## config.mk

```make
export PLATFORM = ihp-sg13g2
export DESIGN_NAME = uart_rx_engine
export DESIGN_NICKNAME = d
export VERILOG_FILES = /design/src/rtl/uart_pkg.sv /design/src/rtl/uart_rx_sampler.sv /design/src/rtl/uart_rx_engine.sv
export SDC_FILE = /design/constraint.sdc
export NUM_CORES = 1
export LEC_CHECK = 0
export CORE_ASPECT_RATIO = 0.75
export CORE_MARGIN = 25
export CORE_UTILIZATION = 60
export CTS_CLUSTER_DIAMETER = 120
export DETAILED_ROUTE_END_ITERATION = 12
export DONT_BUFFER_PORTS = 1
export PLACE_DENSITY = 0.76
export SLEW_MARGIN = 25
export SYNTH_ARGS = -nofsm -noshare
export SYNTH_HDL_FRONTEND = slang
export SYNTH_HIERARCHICAL = 1
export SYNTH_SLANG_ARGS = --single-unit
export TNS_END_PERCENT = 20
```

## constraint.sdc

```tcl
create_clock -name clk_i -period 3.8 [get_ports clk_i]
set_clock_uncertainty 0.15 [all_clocks]
set_input_delay 0.95 -clock clk_i [delete_from_list [all_inputs] [get_ports clk_i]]
set_output_delay 0.95 -clock clk_i [all_outputs]
set_load 0.01 [all_outputs]
```

## src/rtl/uart_pkg.sv

```systemverilog
// Shared definitions for the UART receive path: FSM states, parity modes
// and the data-width clamp limits.
package uart_pkg;

  typedef enum logic [2:0] {
    IDLE,
    START,
    DATA,
    PARITY,
    STOP1,
    STOP2,
    BRK_WAIT
  } rx_state_t;

  typedef enum logic {
    PARITY_EVEN = 1'b0,
    PARITY_ODD  = 1'b1
  } parity_mode_t;

  localparam int DATA_BITS_MIN       = 5;
  localparam int DATA_BITS_MAX_LEGAL = 9;

  // Requested widths outside the supported range snap to the nearest limit.
  function automatic logic [3:0] clamp_data_bits(input logic [3:0] bits,
                                                 input logic [3:0] max_bits);
    if (bits < 4'(DATA_BITS_MIN)) return 4'(DATA_BITS_MIN);
    if (bits > max_bits) return max_bits;
    return bits;
  endfunction

endpackage

```

## src/rtl/uart_rx_sampler.sv

```systemverilog
// Metastability synchronizer for the serial line plus a 3-sample majority
// voter: two stored samples are voted with the live synchronized value.
module uart_rx_sampler #(
  parameter int SYNC_STAGES = 3
) (
  input  logic clk,
  input  logic rst,
  input  logic rx,
  input  logic sample_en,
  output logic rx_sync,
  output logic majority
);

  logic [SYNC_STAGES-1:0] sync_q;
  logic [1:0]             samples_q;

  // Flops reset to the idle line level so reset never looks like a start bit.
  always_ff @(posedge clk) begin
    if (rst) begin
      sync_q    <= '1;
      samples_q <= '1;
    end else begin
      sync_q <= {sync_q[SYNC_STAGES-2:0], rx};
      if (sample_en) begin
        samples_q <= {samples_q[0], sync_q[SYNC_STAGES-1]};
      end
    end
  end

  assign rx_sync  = sync_q[SYNC_STAGES-1];
  assign majority = (samples_q[1] & samples_q[0]) |
                    (samples_q[1] & rx_sync) |
                    (samples_q[0] & rx_sync);

endmodule

```

## src/rtl/uart_rx_engine.sv

```systemverilog
// Oversampling UART receiver: latches the frame format at the start edge,
// votes each bit mid-period, and hands frames to a valid/ready output register.
module uart_rx_engine
  import uart_pkg::*;
#(
  parameter int DIV_SIZE    = 16,
  parameter int DATA_MAX    = 9,
  parameter int SYNC_STAGES = 3
) (
  input  logic                clk_i,
  input  logic                rst_i,
  input  logic                en_i,
  input  logic [3:0]          data_bits_i,
  input  logic                parity_en_i,
  input  logic                parity_odd_i,
  input  logic                stop_bits_i,
  input  logic [DIV_SIZE-1:0] baud_div_i,
  input  logic                rx_i,
  output logic [DATA_MAX-1:0] rx_data_o,
  output logic                rx_valid_o,
  input  logic                rx_ready_i,
  output logic                parity_err_o,
  output logic                frame_err_o,
  output logic                break_o,
  output logic                overrun_o,
  output logic                busy_o
);

  localparam logic [3:0] MAX_BITS = (DATA_MAX > DATA_BITS_MAX_LEGAL) ?
                                    4'(DATA_BITS_MAX_LEGAL) : 4'(DATA_MAX);

  rx_state_t            state_q, state_d;
  logic [DIV_SIZE-1:0]  cnt_q, cnt_d;
  logic [3:0]           bit_idx_q, bit_idx_d;
  logic [DIV_SIZE-1:0]  baud_q, baud_d;
  logic [3:0]           nbits_q, nbits_d;
  logic                 par_en_q, par_en_d;
  parity_mode_t         par_mode_q, par_mode_d;
  logic                 two_stop_q, two_stop_d;
  logic [DATA_MAX-1:0]  shift_q, shift_d;
  logic                 par_acc_q, par_acc_d;
  logic                 stop_err_q, stop_err_d;
  logic                 all_zero_q, all_zero_d;
  logic                 frame_done;

  logic                 rx_sync;
  logic                 bit_val;
  logic                 sample_en;
  logic                 in_frame;
  logic [DIV_SIZE-1:0]  half;
  logic                 at_wrap;
  logic                 at_decide;

  logic [DATA_MAX-1:0]  load_data;
  logic                 load_perr;
  logic                 load_ferr;
  logic                 load_brk;

  uart_rx_sampler #(
    .SYNC_STAGES(SYNC_STAGES)
  ) u_sampler (
    .clk      (clk_i),
    .rst      (rst_i),
    .rx       (rx_i),
    .sample_en(sample_en),
    .rx_sync  (rx_sync),
    .majority (bit_val)
  );

  assign in_frame  = state_q inside {START, DATA, PARITY, STOP1, STOP2};
  assign half      = baud_q >> 1;
  assign at_wrap   = (cnt_q == baud_q - 1'b1);
  assign at_decide = (cnt_q == half + 1'b1);
  assign sample_en = in_frame && ((cnt_q == half - 1'b1) || (cnt_q == half));
  assign busy_o    = (state_q != IDLE);

  always_comb begin
    state_d    = state_q;
    cnt_d      = '0;
    bit_idx_d  = bit_idx_q;
    baud_d     = baud_q;
    nbits_d    = nbits_q;
    par_en_d   = par_en_q;
    par_mode_d = par_mode_q;
    two_stop_d = two_stop_q;
    shift_d    = shift_q;
    par_acc_d  = par_acc_q;
    stop_err_d = stop_err_q;
    all_zero_d = all_zero_q;
    frame_done = 1'b0;

    if (in_frame) begin
      cnt_d = at_wrap ? '0 : cnt_q + 1'b1;
    end

    case (state_q)
      IDLE: begin
        if (en_i && !rx_sync) begin
          state_d    = START;
          cnt_d      = '0;
          bit_idx_d  = '0;
          baud_d     = baud_div_i;
          nbits_d    = clamp_data_bits(data_bits_i, MAX_BITS);
          par_en_d   = parity_en_i;
          par_mode_d = parity_mode_t'(parity_odd_i);
          two_stop_d = stop_bits_i;
          shift_d    = '0;
          par_acc_d  = 1'b0;
          stop_err_d = 1'b0;
          all_zero_d = 1'b1;
        end
      end
      START: begin
        if (at_decide && bit_val) begin
          state_d = IDLE;
        end else if (at_wrap) begin
          state_d = DATA;
        end
      end
      DATA: begin
        if (at_decide) begin
          shift_d    = shift_q | (DATA_MAX'(bit_val) << bit_idx_q);
          par_acc_d  = par_acc_q ^ bit_val;
          all_zero_d = all_zero_q & ~bit_val;
        end
        if (at_wrap) begin
          if (bit_idx_q == nbits_q - 4'd1) begin
            state_d = par_en_q ? PARITY : STOP1;
          end else begin
            bit_idx_d = bit_idx_q + 4'd1;
          end
        end
      end
      PARITY: begin
        if (at_decide) begin
          par_acc_d  = par_acc_q ^ bit_val;
          all_zero_d = all_zero_q & ~bit_val;
        end
        if (at_wrap) begin
          state_d = STOP1;
        end
      end
      STOP1: begin
        if (at_decide) begin
          stop_err_d = stop_err_q | ~bit_val;
          all_zero_d = all_zero_q & ~bit_val;
        end
        // The last stop bit completes at its decision point, not at bit end.
        if (!two_stop_q && at_decide) begin
          frame_done = 1'b1;
          state_d    = all_zero_d ? BRK_WAIT : IDLE;
        end else if (two_stop_q && at_wrap) begin
          state_d = STOP2;
        end
      end
      STOP2: begin
        if (at_decide) begin
          stop_err_d = stop_err_q | ~bit_val;
          all_zero_d = all_zero_q & ~bit_val;
          frame_done = 1'b1;
          state_d    = all_zero_d ? BRK_WAIT : IDLE;
        end
      end
      BRK_WAIT: begin
        if (rx_sync) begin
          state_d = IDLE;
        end
      end
      default: begin
        state_d = IDLE;
      end
    endcase

    if (!en_i && (state_q != IDLE)) begin
      state_d    = IDLE;
      frame_done = 1'b0;
    end
  end

  // A break reports zero data and suppresses the parity flag.
  assign load_brk  = all_zero_d;
  assign load_data = all_zero_d ? '0 : shift_q;
  assign load_perr = !all_zero_d && par_en_q && (par_acc_q ^ (par_mode_q == PARITY_ODD));
  assign load_ferr = stop_err_d;

  always_ff @(posedge clk_i) begin
    if (rst_i) begin
      state_q    <= IDLE;
      cnt_q      <= '0;
      bit_idx_q  <= '0;
      baud_q     <= '0;
      nbits_q    <= '0;
      par_en_q   <= 1'b0;
      par_mode_q <= PARITY_EVEN;
      two_stop_q <= 1'b0;
      shift_q    <= '0;
      par_acc_q  <= 1'b0;
      stop_err_q <= 1'b0;
      all_zero_q <= 1'b0;
    end else begin
      state_q    <= state_d;
      cnt_q      <= cnt_d;
      bit_idx_q  <= bit_idx_d;
      baud_q     <= baud_d;
      nbits_q    <= nbits_d;
      par_en_q   <= par_en_d;
      par_mode_q <= par_mode_d;
      two_stop_q <= two_stop_d;
      shift_q    <= shift_d;
      par_acc_q  <= par_acc_d;
      stop_err_q <= stop_err_d;
      all_zero_q <= all_zero_d;
    end
  end

  // An unaccepted frame is never overwritten; the newcomer is dropped instead.
  always_ff @(posedge clk_i) begin
    if (rst_i) begin
      rx_data_o    <= '0;
      rx_valid_o   <= 1'b0;
      parity_err_o <= 1'b0;
      frame_err_o  <= 1'b0;
      break_o      <= 1'b0;
      overrun_o    <= 1'b0;
    end else begin
      overrun_o <= 1'b0;
      if (frame_done) begin
        if (!rx_valid_o || rx_ready_i) begin
          rx_data_o    <= load_data;
          rx_valid_o   <= 1'b1;
          parity_err_o <= load_perr;
          frame_err_o  <= load_ferr;
          break_o      <= load_brk;
        end else begin
          overrun_o <= 1'b1;
        end
      end else if (rx_ready_i) begin
        rx_valid_o <= 1'b0;
      end
    end
  end

endmodule

```

==> qor.csv, run 1 <==
metric,value,unit
grt_pass1_wl,31200,um
synth.distinct_cells,35,
layout_common_cells,"nand2_1, dfrbpq_1, tiehi",
finalCritPeriodShare,0.700,
criticalPathCategory,register to register,
pwr-share-seq,0.481,
regArea,3770,um2
synthTopCellsByArea,"dfrbpq_1, a21oi_1, nand2_1",
yosysTopAreaCell,dfrbpq_1,
post-route-cell-area,10900,um2
synth-seq-cells,77,
rsz0062_at_grt,false,
hp-class,register to register,
die_h,162,um
track_usage,0.0827,
r2r_slack,1.14,ns
grt_overflow_total,0,
syn-mean-instance-area,14.2,um2
port_buffers,0,
leakage,0.389,uW
routedWlPerCell,24.7,um
grt_antenna_before_repair,0,
cp-end-kind,register,
wirelength,19200,um
htreeDepth,4,
synth_ff_type,dfrbpq_1,
place.gp.congestion,0.533,
slew_headroom,0.838,
multi_input_comb_area,5330,um2
die_area,32200,um2
first_pass_iters,4,
drc,0,
cp-start-kind,register,
rows,29,
vias,4941,
crit_arrival,2.67,ns
ctsLongestPathBuffers,2,
synth_mux_area_frac,0.0163,
cts_root_buffer,buf_8,
synthCells,704,
clock_latency,0.30,ns
area_growth,8.98,%
power.total,2370,uW
num_antenna_cells,0,
placed_area,10100,um2
setup_viol,0,
power.switching,502,uW
num_io_pins,43,
final_antenna_net_count,0,
drive_above_1_share,0.0374,
finalCriticalPeriod,2.66,ns
tritoncts,done,
synth_compound_area_frac,0.117,
required,3.81,ns
final_nets,803,
cap_violations,0,
coreArea,16300,um2
numCtsBuffers,17,
tightest_slew,0.406,ns
p_clk_frac,0.379,
synth_xor_area_frac,0.0769,
cts_hold_buf,0,
die_x,199,um
synth_comb_area_leader,simple AND/OR/NAND/NOR gates,
drtIter0Drc,397,
postCtsSetupRepairBufs,0,
syn_area,10000,um2
cp_max_fo,8,
clock_sinks,77,
fin_ws,1.14,ns
violations,fanout limit,
path_clk_slew,0.03,ns
start_util,0.615,
irDropWorstVdd,0.00322,V
yosysWarnings,4,
drv_fanout,1,
drv_slew,0,
cts_resized,0,
switching_share,0.211,
taps,0,
synth-seq-area-share,0.377,
grt_pass1_vias,4952,
pwr-share-comb,0.140,
viasPerCell,6.37,
final_common_cell,nand2_1,
tns,0,ns
synth.top_cell.area_share,0.377,
place_hpwl,15000,um
synth-simple-area-share,0.323,
nFillCells,805,
outcome,"finished, violations left",
p_per_area,218,nW/um2
cellInternalPower,1870,uW
hold_violations,0,
timing.fmax,376,MHz
dpl_worst_slack,1.17,ns
grt_max_degree,53,
power groups by stage:
stage | clock network [uW] | logic, uW | registers [uW]
after floorplan | 0 | 286 | 1140
after global placement | 0 | 317 | 1150
after detailed placement | 0 | 326 | 1150
after CTS | 913 | 327 | 1140
after global routing | 946 | 370 | 1140
final | 900 | 332 | 1140
worst max-delay path, stage by stage, from the launching register on:
cell and delay (ns):
dfrbpq_1 0.24, buf_1 0.15, nand4_1 0.33, or4_1 0.33
xnor2_1 0.12, nor3_1 0.08, nand2b_2 0.13, nand3_1 0.28
nor3_2 0.24, buf_1 0.23, nand3_1 0.13, a21oi_1 0.11
cell type report:
cell class | count | share of cell area
clock buffers | 17 | 0.0687
clock inverters | 3 | 0.00150
inverters | 29 | 0.0145
multi-input cells | 529 | 0.489
flip-flops and latches | 77 | 0.346
tie cells | 77 | 0.0513
repair buffers | 44 | 0.0293
worst paths after layout:
check                      start                  end  cells after the start
max                    baud_q[4]         rx_data_o[1]                     11
min          u_sampler/sync_q[0]  u_sampler/sync_q[1]                      1
max reg2reg            baud_q[4]         rx_data_o[1]                     11
min reg2reg  u_sampler/sync_q[0]  u_sampler/sync_q[1]                      1
synthesized netlist by cell type (9+ instances only):
cell      number
a21oi_1       66
a221oi_1      10
buf_1         38
buf_2         11
buf_4         10
dfrbpq_1      77
inv_1         29
mux2_1         9
nand2_1       81
nand2b_1      18
nand3_1       33
nand4_1       36
nor2_1        70
nor2b_1       20
nor3_1        22
nor4_1        10
nor4_2         9
o21ai_1       30
or2_1         10
xnor2_1       31
xor2_1        22
flip-flops by register name, summed over array words and instances (netlist names), 2 cells and up:
signal and cells:
bit_idx_q 4, u_sampler/samples_q 2, cnt_q 16, nbits_q 4, u_sampler/sync_q 3, state_q 3, rx_data_o 9, baud_q 16
shift_q 9
metrics by stage:
stage	util	instances	hold WS (ns)
after global placement	0.623	756	0.125
after global routing	0.671	776	0.149
final	0.671	776	0.135
after floorplan	-	779	0.112
after detailed placement	0.623	756	0.126
after CTS	0.671	776	0.137
per-layer routing:
metal | wire length [um] | part of all wire | track usage | vias up
Metal5 | 3 | 0.00016 | 0 | -
Metal4 | 889 | 0.046 | 0.00207 | 2
Metal3 | 9350 | 0.49 | 0.142 | 175
Metal2 | 8940 | 0.47 | 0.192 | 2227
Metal1 | - | - | - | 2537
logic make-up after synthesis:
family          Yosys count
flops                    77
compound gates          119
xor+xnor                 53
mux                       9
buf+inv                  96
simple gates            348
other cells               2
Power figures use the tool's default switching activity.
==> run 2: changes to the inputs <==
--- a/config.mk
+++ b/config.mk
@@ -7,11 +7,11 @@
 export LEC_CHECK = 0
 export CORE_ASPECT_RATIO = 0.75
 export CORE_MARGIN = 25
-export CORE_UTILIZATION = 60
+export CORE_UTILIZATION = 58
 export CTS_CLUSTER_DIAMETER = 120
 export DETAILED_ROUTE_END_ITERATION = 12
 export DONT_BUFFER_PORTS = 1
-export PLACE_DENSITY = 0.76
+export PLACE_DENSITY = 0.77
 export SLEW_MARGIN = 25
 export SYNTH_ARGS = -nofsm -noshare
 export SYNTH_HDL_FRONTEND = slang
==> constraint.sdc (replaced) <==
create_clock -name clk_i -period 2.2 [get_ports clk_i]
set_clock_uncertainty 0.15 [all_clocks]
set_input_delay 0.55 -clock clk_i [delete_from_list [all_inputs] [get_ports clk_i]]
set_output_delay 0.55 -clock clk_i [all_outputs]
set_load 0.01 [all_outputs]
==> run 2 against run 1 <==
Net effect: the flow still finishes with violations (fanout limit); register-to-register slack worse by 1.1 ns; utilization up 1.8 points; clock power up 71%; sequential cell count unchanged; global-route usage about the same; critical path depth up 1; worst setup slack worse by 1.1 ns; count of clock-buffer cells in the layout unchanged; final cell count up 5.5%; power up 76%; combinational power up 98%; critical endpoint is now state_q[0]; largest cell class unchanged; largest power group unchanged.
==> qor.csv, run 2 (synthesis gave the netlist of run 1 again) <==
metric,value,unit,change
final_antenna_net_count,0,,unchanged
viasPerCell,6.32,,-0.67%
largest_registers,"baud_q (16), cnt_q (16)",,
first_pass_iters,4,,unchanged
criticalPathCategory,register to register,,
cts_root_buffer,buf_8,,
leakage,0.386,uW,-0.78%
rows,29,,unchanged
metal2_length,9760,um,+9.2%
start_util,0.604,,-0.0117
path_clk_slew,0.03,ns,about the same
finalCritPeriodShare,0.997,,+0.297
setup_viol,0,,unchanged
outcome,"finished, violations left",,
final_nets,846,,+5.4%
area_growth,14.1,%,
p_per_area,367,nW/um2,+68%
hold_violations,0,,unchanged
grt_max_degree,53,,unchanged
coreArea,16600,um2,+1.9%
required,2.23,ns,-1.58 ns
grt_overflow_total,0,,unchanged
track_usage,0.0828,,about the same
tritoncts,done,,
grt_pass1_wl,32300,um,+3.4%
nFillCells,801,,-0.50%
numCtsBuffers,17,,unchanged
regArea,3780,um2,+0.29%
final_common_cell,nand2_1,,
timing.fmax,456,MHz,+21%
reg2reg_to,state_q[0],,
min_path_cells,1,,unchanged
die_x,202,um,+1.3%
drv_fanout,1,,unchanged
crit_arrival,2.23,ns,-0.44 ns
drv_slew,0,,unchanged
routed-wl-metal4,1050,um,+18%
num_io_pins,43,,unchanged
drive_above_1_share,0.0794,,+0.0420
min_from,u_sampler/sync_q[1],,
htreeDepth,4,,unchanged
multi_input_comb_area,5360,um2,+0.58%
fin_ws,0.00622,ns,-1.13 ns
cp-end-kind,register,,
reg2reg_depth,12,,+1
wirelength,20500,um,+6.9%
clock_latency,0.31,ns,about the same
finalCriticalPeriod,2.19,ns,-0.468 ns
power.total,4180,uW,+76%
layout_common_cells,"nand2_1, tiehi, dfrbpq_1",,
cp-start-kind,register,,
cp_max_fo,6,,-2
hp-class,register to register,,
crit-reg2reg-launch,baud_q[7],,
tightest_slew,0.383,ns,-0.0226 ns
grt_pass1_vias,5120,,+3.4%
vias,5180,,+4.8%
port_buffers,0,,unchanged
die_area,33000,um2,+2.5%
hold_end,u_sampler/sync_q[2],,
drtIter0Drc,417,,+5.0%
r2r_slack,0.006,ns,-1.13 ns
ctsLongestPathBuffers,2,,unchanged
num_antenna_cells,0,,unchanged
grt_antenna_before_repair,0,,unchanged
cap_violations,0,,unchanged
wl_metal3,9640,um,+3.1%
drc,0,,unchanged
routedWlPerCell,25.0,um,+1.3%
violations,fanout limit,,
die_h,164,um,+1.2%
tns,0,ns,unchanged
cts_hold_buf,0,,unchanged
taps,0,,unchanged
clock_sinks,77,,unchanged
slew_headroom,0.847,,+0.00902
irDropWorstVdd,0.0191,V,+490%
place_hpwl,16000,um,+7.1%
place.gp.congestion,0.533,,about the same
dpl_worst_slack,-0.0200,ns,-1.19 ns
run 2: worst max-delay path by stage:
stage | startpoint | slack (ns) | end | depth (start not counted)
final | baud_q[7] | 0.006 | state_q[0] | 12
after global routing | baud_q[7] | -0.04 | rx_data_o[2] | 11
after CTS | baud_q[1] | 0.004 | shift_q[4] | 12
after detailed placement | baud_q[3] | -0.02 | rx_data_o[3] | 11
after global placement | baud_q[4] | 0.07 | u_sampler/samples_q[0] | 11
after floorplan | baud_q[3] | 0.21 | u_sampler/samples_q[0] | 13
run 2: through the flow:
step            util  area (um2)  hold WS (ns)  instances
6_report       0.688       11400         0.118        819
5_1_grt        0.688       11400        0.0805        819
4_1_cts        0.674       11200         0.134        804
3_5_place_dp   0.627       10400         0.127        783
3_3_place_gp   0.627       10400         0.124        783
2_1_floorplan      -       10500         0.112        779
run 2: what timing repair did:
action,4_1_cts,5_1_grt
pin swaps,3,18
setup endpoints to repair,13,38
setup buffers,1,15
resized for setup,1,29
run 2: worst max-delay path: stages, from the launching register on:
cell      delay (ns)
dfrbpq_1        0.22
buf_1           0.13
xor2_1          0.25
nand4_1         0.16
nand3b_1        0.11
nand2_1         0.10
nor4_2          0.19
nand3_1         0.20
buf_1           0.11
a221oi_1        0.14
buf_2           0.15
nand4_1         0.12
o21ai_1         0.06
run 2: cell type report:
type | instances | area share
tie cells | 77 | 0.0490
inverters | 29 | 0.0138
repair buffers | 87 | 0.0689
clock inverters | 3 | 0.00143
multi-input cells | 529 | 0.470
clock buffers | 17 | 0.0657
flip-flops and latches | 77 | 0.332
run 2: layer usage:
layer   track usage  part of all wire
Metal2        0.195              0.48
Metal3        0.141              0.47
Metal4      0.00190             0.051
Metal5            0            0.0029
run 2: report_power, final:
group | total (uW) | internal (uW) | switching [uW]
registers | 1990 | 1940 | 41.9
logic | 656 | 259 | 397
clock network | 1540 | 1090 | 450
==> run 3: changes to the inputs <==
--- a/config.mk
+++ b/config.mk
@@ -5,9 +5,11 @@
 export SDC_FILE = /design/constraint.sdc
 export NUM_CORES = 1
 export LEC_CHECK = 0
+export CELL_PAD_IN_SITES_DETAIL_PLACEMENT = 0
+export CELL_PAD_IN_SITES_GLOBAL_PLACEMENT = 1
 export CORE_ASPECT_RATIO = 0.75
 export CORE_MARGIN = 25
-export CORE_UTILIZATION = 58
+export CORE_UTILIZATION = 46
 export CTS_CLUSTER_DIAMETER = 120
 export DETAILED_ROUTE_END_ITERATION = 12
 export DONT_BUFFER_PORTS = 1
==> run 3 against run 2 <==
Net effect: the flow finishes with violations (fanout limit, setup timing); die area rose by 19%; critical endpoint is now u_sampler/samples_q[1]; power grew 0.94%; sequential share of layout area fell by 0.33 points; register-to-register slack barely moved; largest power group unchanged; critical path type unchanged; worst setup slack worse by 0.012 ns; non-clock buffer count rose by 21.
==> qor.csv, run 3 (synthesis gave the netlist of run 1 again) <==
metric,value,unit,change
routed-wl-metal4,658,um,-37%
clock_latency,0.29,ns,-0.02 ns
tritoncts,done,,
final_common_cell,buf_1,,
coreArea,21100,um2,+28%
cap_violations,0,,unchanged
irDropWorstVdd,0.00619,V,-68%
regArea,3780,um2,about the same
wl_metal3,10000,um,+4.1%
drive_above_1_share,0.0798,,+0.000397
finalNonFillerCells,840,,+2.6%
cp-start-kind,register,,
grt_pass1_vias,5201,,+1.6%
hold_violations,0,,unchanged
multi_input_comb_area,5350,um2,-0.20%
leakage,0.649,uW,+68%
hp-class,register to register,,
required,2.23,ns,about the same
final_nets,867,,+2.5%
crit_arrival,2.24,ns,about the same
criticalPathCategory,register to register,,
wirelength,20700,um,+0.70%
die_h,178,um,+8.5%
drtIter0Drc,279,,-33%
fin_ws,-0.00552,ns,-0.0117 ns
finalCritPeriodShare,1.00,,+0.00534
timing.fmax,453,MHz,-0.53%
finalCriticalPeriod,2.21,ns,+0.0117 ns
nFillCells,1225,,+53%
num_antenna_cells,0,,unchanged
area_growth,15.3,%,
track_usage,0.0724,,-0.0104
metal2_length,9890,um,+1.3%
cp_max_fo,5,,-1
start_util,0.473,,-0.130
cp-end-kind,register,,
layout_common_cells,"buf_1, nand2_1, tiehi",,
grt_pass1_wl,32700,um,+1.4%
first_pass_iters,4,,unchanged
clock_sinks,77,,unchanged
setup_viol,2,,+2
routedWlPerCell,24.6,um,-1.8%
drv_slew,0,,unchanged
rsz0062_at_grt,true,,
largest_registers,"baud_q (16), cnt_q (16)",,
grt_overflow_total,0,,unchanged
numCtsBuffers,17,,unchanged
die_area,39100,um2,+19%
path_clk_slew,0.03,ns,about the same
place.gp.congestion,0.516,,-3.3%
rows,33,,+14%
cts_hold_buf,0,,unchanged
cts_root_buffer,buf_8,,
num_io_pins,43,,unchanged
port_buffers,0,,unchanged
place_hpwl,16300,um,+1.7%
final_antenna_net_count,0,,unchanged
grt_max_degree,53,,unchanged
vias,5109,,-1.4%
outcome,"finished, violations left",,
drv_fanout,1,,unchanged
place_inst,803,,+2.6%
die_x,220,um,+9.2%
htreeDepth,4,,unchanged
viasPerCell,6.08,,-3.8%
violations,"fanout limit, setup timing",,
taps,0,,unchanged
grt_antenna_before_repair,0,,unchanged
slew_headroom,0.875,,+0.0276
p_per_area,366,nW/um2,-0.12%
ctsLongestPathBuffers,2,,unchanged
tightest_slew,0.314,ns,-0.0693 ns
drc,0,,unchanged
fin_util,0.546,,-0.143
[run 3: cell types whose count changed in the layout (fill, tap and decap cells not counted), sizes merged]
cell  before  now
buf      104  125
[run 3: metrics by stage]
| stage | power [uW] | setup slack [ns] | area (um2) | TNS [ns] | hold slack (ns) |
|---|---|---|---|---|---|
| floorplan | 2460 | 0.209 | 10500 | 0 | 0.112 |
| global placement | 2610 | -0.0700 | 10500 | -0.139 | 0.127 |
| detailed placement | 2630 | -0.0298 | 10500 | -0.102 | 0.127 |
| CTS | 4210 | 0.00516 | 11300 | 0 | 0.137 |
| global route | 4390 | -0.141 | 11500 | -1.54 | 0.144 |
| finish | 4220 | -0.00552 | 11500 | -0.00585 | 0.136 |
[run 3: worst max-delay path: stages (launching register included)]
cell and delay (ns):
dfrbpq_1 0.22, or4_1 0.25, buf_2 0.12, nor4_2 0.16
nand2_1 0.10, nor2_1 0.08, mux2_1 0.13, nand4_1 0.10
nor2_1 0.12, nand3_1 0.13, a221oi_1 0.17, buf_2 0.12
mux2_1 0.16, or2_1 0.10
[run 3: layout make-up]
class | count | share of cell area
Timing Repair Buffer | 108 | 0.0795
Sequential cell | 77 | 0.328
Inverter | 29 | 0.0137
Multi-Input combinational cell | 529 | 0.464
Clock inverter | 3 | 0.00142
Clock buffer | 17 | 0.0650
Tie cell | 77 | 0.0485
[run 3: what timing repair did]
item                       4_1_cts  5_1_grt
setup buffers                    2       15
gates resized for setup          0       25
pin swaps                        3       26
setup endpoints to repair        4       44
[run 3: worst paths after layout]
path                       startpoint                     end  slack (ns)  cells after the start
setup / recovery            baud_q[4]  u_sampler/samples_q[1]      -0.006                     13
setup reg to reg            baud_q[4]  u_sampler/samples_q[1]      -0.006                     13
hold reg to reg   u_sampler/sync_q[1]     u_sampler/sync_q[2]        0.14                      1
hold / removal    u_sampler/sync_q[1]     u_sampler/sync_q[2]        0.14                      1
[run 3: where the power goes]
part	total (uW)	switching [uW]	internal, uW
Sequential	1990	41.6	1940
Clock	1570	477	1090
Combinational	670	395	275
Total	4220	913	3310
[run 3: metal layers]
| layer | share of wire | global-route usage |
|---|---|---|
| Metal5 | 0.0036 | 0.000714 |
| Metal2 | 0.48 | 0.163 |
| Metal3 | 0.49 | 0.129 |
| Metal4 | 0.032 | 0.000798 |
